==> config.mk <==
export PLATFORM = ihp-sg13g2
export DESIGN_NAME = mem_port_arbiter
export DESIGN_NICKNAME = d
export VERILOG_FILES = /design/src/rtl/mem_port_arbiter.sv
export SDC_FILE = /design/constraint.sdc
export NUM_CORES = 1
export LEC_CHECK = 0
export BUFFER_PORTS_ARGS = -buffer_cell sg13g2_buf_2
export CAP_MARGIN = 20
export CORE_MARGIN = 24
export CORE_UTILIZATION = 43
export CTS_CLUSTER_DIAMETER = 40
export DETAILED_ROUTE_END_ITERATION = 8
export MAX_ROUTING_LAYER = Metal4
export PLACE_DENSITY = 0.83
export SYNTH_ARGS = -nofsm -noshare
export SYNTH_HDL_FRONTEND = slang
export SYNTH_SLANG_ARGS = --single-unit
==> constraint.sdc <==
create_clock -name clk -period 1.2 [get_ports clk]
set_input_delay 0.06 -clock clk [delete_from_list [all_inputs] [get_ports clk]]
set_output_delay 0.06 -clock clk [all_outputs]
set_load 0.02 [all_outputs]
==> src/rtl/mem_port_arbiter.sv <==
// Arbitrates the single-port RAM between the CPU and a DMA/boot master, with a starvation guard for the DMA.
// Optional MEM_ARB_STATS_EN adds saturating grant/stall counters.
module mem_port_arbiter #(
  parameter int ADDR_W     = 9,
  parameter int DATA_W     = 16,
  parameter int STARVE_LIM = 4
) (
  input  logic              clk,
  input  logic              reset,
  input  logic [1:0]        cpu_mem_cmd,
  input  logic [ADDR_W-1:0] cpu_mem_addr,
  input  logic [DATA_W-1:0] cpu_wdata,
  output logic [DATA_W-1:0] cpu_rdata,
  output logic              cpu_wait,
  input  logic              dma_req,
  input  logic              dma_we,
  input  logic [ADDR_W-1:0] dma_addr,
  input  logic [DATA_W-1:0] dma_wdata,
  output logic              dma_gnt,
  output logic              dma_rvalid,
  output logic [DATA_W-1:0] dma_rdata,
  output logic [ADDR_W-1:0] ram_addr,
  output logic [DATA_W-1:0] ram_wdata,
  output logic              ram_read,
  output logic              ram_write,
  input  logic [DATA_W-1:0] ram_rdata
`ifdef MEM_ARB_STATS_EN
  ,
  output logic [15:0]       stat_dma_gnt,
  output logic [15:0]       stat_cpu_stall
`endif
);

  typedef enum logic [1:0] {
    OWN_NONE = 2'd0,
    OWN_CPU  = 2'd1,
    OWN_DMA  = 2'd2
  } owner_t;

  localparam logic [1:0] CMD_READ   = 2'b01;
  localparam logic [1:0] CMD_WRITE  = 2'b10;
  localparam logic [3:0] STARVE_MAX = 4'(STARVE_LIM);

  owner_t     state_reg;
  owner_t     grant;
  owner_t     rd_owner;
  logic       rd_pending_reg;
  logic [3:0] starve_cnt_reg;
  logic [3:0] starve_cnt_next;
  logic [DATA_W-1:0] cpu_rdata_reg;
  logic       cpu_act;

  assign cpu_act = (cpu_mem_cmd == CMD_READ) || (cpu_mem_cmd == CMD_WRITE);

  // Nothing is granted while reset is held so no strobe leaks out mid-reset.
  always_comb begin
    grant = OWN_NONE;
    if (!reset) begin
      if (dma_req && (starve_cnt_reg == STARVE_MAX)) begin
        grant = OWN_DMA;
      end else if (cpu_act) begin
        grant = OWN_CPU;
      end else if (dma_req) begin
        grant = OWN_DMA;
      end
    end
  end

  always_comb begin
    ram_addr  = '0;
    ram_wdata = '0;
    ram_read  = 1'b0;
    ram_write = 1'b0;
    case (grant)
      OWN_CPU: begin
        ram_addr  = cpu_mem_addr;
        ram_wdata = cpu_wdata;
        ram_read  = (cpu_mem_cmd == CMD_READ);
        ram_write = (cpu_mem_cmd == CMD_WRITE);
      end
      OWN_DMA: begin
        ram_addr  = dma_addr;
        ram_wdata = dma_wdata;
        ram_read  = !dma_we;
        ram_write = dma_we;
      end
      default: begin
        ram_addr  = '0;
        ram_wdata = '0;
        ram_read  = 1'b0;
        ram_write = 1'b0;
      end
    endcase
  end

  assign dma_gnt  = (grant == OWN_DMA);
  assign cpu_wait = !reset && cpu_act && (grant != OWN_CPU);

  always_comb begin
    starve_cnt_next = starve_cnt_reg;
    if (!dma_req || (grant == OWN_DMA)) begin
      starve_cnt_next = 4'd0;
    end else if (starve_cnt_reg != STARVE_MAX) begin
      starve_cnt_next = starve_cnt_reg + 4'd1;
    end
  end

  always_ff @(posedge clk or posedge reset) begin
    if (reset) begin
      state_reg      <= OWN_NONE;
      rd_pending_reg <= 1'b0;
      starve_cnt_reg <= 4'd0;
      cpu_rdata_reg  <= '0;
    end else begin
      state_reg      <= grant;
      rd_pending_reg <= ram_read;
      starve_cnt_reg <= starve_cnt_next;
      if (rd_owner == OWN_CPU) begin
        cpu_rdata_reg <= ram_rdata;
      end
    end
  end

  // The owner of last cycle's read is last cycle's winner, qualified by whether it read.
  assign rd_owner = rd_pending_reg ? state_reg : OWN_NONE;

  // RAM data passes straight through in the return cycle and is held afterwards for IF2.
  assign cpu_rdata  = (rd_owner == OWN_CPU) ? ram_rdata : cpu_rdata_reg;
  assign dma_rvalid = (rd_owner == OWN_DMA);
  assign dma_rdata  = dma_rvalid ? ram_rdata : '0;

`ifdef MEM_ARB_STATS_EN
  always_ff @(posedge clk or posedge reset) begin
    if (reset) begin
      stat_dma_gnt   <= 16'd0;
      stat_cpu_stall <= 16'd0;
    end else begin
      if (dma_gnt && (stat_dma_gnt != 16'hFFFF)) begin
        stat_dma_gnt <= stat_dma_gnt + 16'd1;
      end
      if (cpu_wait && (stat_cpu_stall != 16'hFFFF)) begin
        stat_cpu_stall <= stat_cpu_stall + 16'd1;
      end
    end
  end
`endif

endmodule

* Yosys cells after proc, flatten, opt, wreduce, memory -nomap -nowiden *
Index checks and enable logic that the tools add are counted.

word-level totals
  output and inout port bits = 62
  word-level logic and storage cells = 36
  register bits after elaboration = 23
  bits of input ports = 72

cells by class
  muxes and demuxes = 13
  equality and inequality tests = 9
  reduce and logical (&&, ||, !) cells = 9
  $add $sub $neg = 1

operators with widths
  cell                 number
  $mux 16              2
  $pmux 16 s2          1
  $pmux 9 s2           1
  $mux 2               5
  $mux 4               2
  $eq 2x1->1 const B   3
  $eq 2x2->1 const B   3
  $add 4x1->4 const B  1
  $eq 4x3->1 const B   1
  $ne 4x3->1 const B   1
  $pmux 1 s2           2
  $logic_and 1x1->1    3
  $logic_not 1->1      3
  $logic_or 1x1->1     2
  $ne 2x1->1 const B   1
  $reduce_bool 2->1    1

* Logic depth before layout (Yosys ltp) *
  depth in word-level cells = 8
  mapped depth = 6
  gate-level depth less buffers = 4

* Worst setup path after synthesis *
OpenSTA, ideal clock, no wires.

  path type = in2reg
  start = input reset
  end = register rd_pending_reg
  cell stages on the path = 3
  arrival time = 0.788 ns
  setup time = 0.207 ns
  path buffers = 0
  path slack = 0.205 ns
  required time = 0.993 ns
  cell sequence = inv_1 > o21ai_1 > nor3_1

on the way
  longest elaborated chain between the ends = 3
  elaborated cells on any way between the ends = 4
  classes of those cells = eq/ne (2); mux (2)

RTL lines
  what                                      RTL line  RTL
  from (decl)                               9         input logic reset,
  $mux 2 *                                  58        if (!reset) begin
  $eq 2x2->1 or $eq 2x1->1 (tied branches)  74        case (grant)
  $pmux 1 s2 *                              74
  named net ram_read                        24        output logic ram_read,
  to (signal assigned)                      116       rd_pending_reg <= ram_read;
  to (decl)                                 47        logic rd_pending_reg;

Mark *: on every way through the listed nets, which the timed path passes. The rest lies on a longest branch.
A chain may end at the register's enable or synchronous reset.

* Worst setup path after layout *
  start = register starve_cnt_reg[2]
  end = output ram_addr[1]

on the way
  longest elaborated chain between the ends = 6
  elaborated cells on any way between the ends = 7
  classes of those cells = eq/ne (3); mux (3); reduce/logical (1)

RTL lines
  what                                      RTL line  RTL
  from (decl)                               48        logic [3:0] starve_cnt_reg;
  from (signal assigned)                    117       starve_cnt_reg <= starve_cnt_next;
  $eq 4x3->1 *                              59        if (dma_req && (starve_cnt_reg == STARVE_MAX)) begin
  $logic_and 1x1->1 *                       59
  $mux 2 *                                  59
  $mux 2 *                                  58
  $eq 2x2->1 or $eq 2x1->1 (tied branches)  74
  $pmux 9 s2 *                              74
  to (decl)                                 22        output logic [ADDR_W-1:0] ram_addr,

Mark *: on every way between the ends. The rest lies on a longest branch, timed or not.

==> summary.md <==
| Metric | Value |
|---|---|
| Status | `complete, no violations` |
| Row count | `20` |
| Ports | `134` |
| Global route overflow | `0` |
| Final WL | `9.23 mm` |
| N_diodes | `0` |
| Core Util, Final | `0.704` |
| Commonest non-fill, non-tap cell in the layout | `buf_2` |
| Clk_skew | `1.73 ps` |
| Final setup viols | `0` |
| GRT Metal4 Usage | `0.000856` |
| RD Place Congestion | `0.747` |
| DRC violations left | `0` |
| GR Util Metal2 | `0.152` |
| WL Metal3 | `4.85 mm` |
| First-pass GRT wire length | `12.8 mm` |
| CP max stage cell | `dfrbpq_2` |
| Startpoint Class | `flop` |
| Die height | `129 um` |
| H-Tree Depth | `2` |
| Port Buffers | `133` |
| Share of cells above drive strength 1 | `0.456` |
| Design area | `approximately 0.0043 mm^2` |
| Number of fill cells | `around 300` |
| Combinational share of power | `0.322` |
| Fin nets | `417` |
| Pwr Density | `557 mW/mm^2` |
| Die Footprint | `0.0167 mm^2` |
| CP max FO | `8` |
| Leak | `approximately 140 nW` |
| Slew headroom | `0.917` |
| Internal power | `1.80 mW` |
| Clk slew on worst S/H paths | `roughly 40 ps` |
| Avg Cell Area, Syn | `15.0 um^2` |
| Synth Instances | `188` |
| Synth warnings | `1` |
| Metal2 Routed Length | `~4.3 mm` |
| Switch share | `0.248` |
| Mapped Area | `0.00283 mm^2` |
| Via density per instance | `5.31` |
| RSZ-0062 raised after global routing | `yes` |
| Crit path capture type | `primary output` |
| CORE AREA | `0.00610 mm^2` |
| Post-layout min period | `between 1000 and 1500 ps` |
| Antenna violations before repair | `0` |
| Synth unique cells | `23` |
| Total CTS buffers | `5` |
| WP data arrival | `1090 ps` |
| Routed Antenna Nets | `0` |
| Most frequent cells in the layout | `buf_2, nand3_1, a21oi_1` |
| CP cell instances | `nor2b_2, a21o_2, buf_8, nand3_1, a21oi_2, buf_2` |
| Tap Cells | `0` |
| Max-fanout violation count | `0` |
| Clock Path Buffers | `2` |
| Largest register FFs | `16` |
| Maxcap violations | `0` |
| Clock Power Share | `0.127` |
| First DRT Iteration DRCs | `115` |
| Starting Density | `0.464` |
| Grt Metal3 use | `0.133` |
| Register area share after synthesis | `0.399` |
| Syn-to-layout area delta | `51.7%` |
| Worst-margin pin slew | `209 ps` |
| Peak Freq | `867 MHz` |
| Crit path kind | `flop to primary output` |
| CTS tree | `built` |
| Req. time, crit path | `1140 ps` |
| Max Slew Vio Count | `0` |
| Post-synthesis net count | `260` |
| Drt first pass iters | `4` |
| Register share of total power | `0.551` |
| Vias in the first global route | `about 1,900` |
| Yosys reg bits | `23` |
| Chip Width | `129 um` |
| DR WL Metal4 | `slightly above 80 um` |
| Cell Area, Placed | `0.00405 mm^2` |
| Post-detail-place hpwl | `7.95 mm` |
| Worst vdd ir | `4.38 mV` |
| Period utilization | `0.961` |
| Global Route Usage Sum | `0.0990` |
| HP Class | `input pin to flop` |
| Mean routed wirelength per cell | `26.8 um` |
| Gr busiest metal | `Metal2` |
| Crit-path max cell delay | `190 ps` |
| Design Power | `2.39 mW` |
| CTS Sinks | `23` |
| Worst-Skew Late Latency | `between 150 and 200 ps` |
| Post-CTS Hold Fix Bufs | `0` |
| Root Buffer | `buf_4` |
| Largest net degree at the start of global routing | `9` |
| Switching power | `592 uW` |
| Hold Vio Cnt, Final | `0` |
| Vias | `1,826` |
-- metal layers --
metal	part of all wire	up-vias
Metal5	0	-
Metal4	0.0088	0
Metal3	0.53	20
Metal2	0.47	811
Metal1	-	995
-- what timing repair did --
| action | in CTS | in global routing |
|---|---|---|
| pin swaps | 0 | 12 |
| resized for setup | 8 | 16 |
| cloned | 0 | 0 |
| setup endpoints to repair | 25 | 28 |
| setup buffers | 2 | 4 |
-- area by class of cell --
cell class                      instances  area (um^2)  area share
Timing Repair Buffer                  169         1560       0.364
Multi-Input combinational cell        141         1490       0.347
Sequential cell                        23         1130       0.264
Clock buffer                            5         72.6      0.0169
Inverter                                5         27.2     0.00635
Clock inverter                          1         5.44     0.00127
-- synth_stat cells, drive strengths merged --
| master | number | area, um^2 |
|---|---|---|
| a21o | 1 | 12.7 |
| nand3 | 52 | 472 |
| inv | 5 | 27.2 |
| xor2 | 3 | 43.5 |
| nand3b | 1 | 12.7 |
| buf | 19 | 205 |
| mux2 | 16 | 290 |
| nor3 | 4 | 36.3 |
| a22oi | 1 | 10.8 |
| xnor2 | 2 | 29.0 |
| nand2 | 1 | 7.26 |
| nor4 | 1 | 10.9 |
| dfrbpq | 23 | 1130 |
| and2 | 17 | 154 |
| nor2b | 3 | 30.8 |
| a21oi | 29 | 263 |
| and3 | 3 | 38.1 |
| o21ai | 3 | 27.2 |
| nor2 | 4 | 29.0 |
-- cell families (layout without fill, tap and decap cells) --
family | after synthesis | count (layout) | synth area share
AO/OA/AOI/OAI | 34 | 34 | 0.111
XOR/XNOR | 5 | 5 | 0.0257
buffers and inverters | 24 | 180 | 0.0822
flip-flops | 23 | 23 | 0.399
multiplexers | 16 | 16 | 0.103
AND/OR/NAND/NOR | 86 | 86 | 0.280
-- power groups by stage --
stage	logic (mW)	clock network [mW]	registers, mW
floorplan	0.421	0	1.32
detailed placement	0.740	0	1.33
global route	0.835	0.343	1.32
CTS	0.753	0.313	1.32
global placement	0.735	0	1.32
finish	0.768	0.304	1.32
-- worst paths after layout --
kind,from,end,slack (ps),depth (start not counted)
max,starve_cnt_reg[2],ram_addr[1],50,6
min,ram_rdata[14],cpu_rdata_reg[14],80,2
max reg2reg,state_reg[1],cpu_rdata_reg[4],340,3
min reg2reg,cpu_rdata_reg[1],cpu_rdata_reg[1],320,1
max in group asynchronous,reset,state_reg[1],610,4
min in group asynchronous,reset,starve_cnt_reg[1],260,2
-- per-stage QoR --
| step | worst slack (ps) | setup TNS, ps | hold WS, ps | cells |
|---|---|---|---|---|
| 2_1_floorplan | 205 | 0 | 216 | 188 |
| 3_3_place_gp | 135 | 0 | 281 | 332 |
| 3_5_place_dp | 79.7 | 0 | 276 | 332 |
| 4_1_cts | 10.6 | 0 | 83.7 | 340 |
| 5_1_grt | -6.38 | -19.3 | 79.1 | 344 |
| 6_report | 46.4 | 0 | 84.3 | 344 |
-- critical path, delay by kind of cell, from the launching register on --
kind	cells	cell delay (ps)
and+or+nand+nor	2	230
buffers and inverters	2	210
DFF	1	190
AOI/OAI and AO/OA	2	270
(Power assumes the default switching activity.)
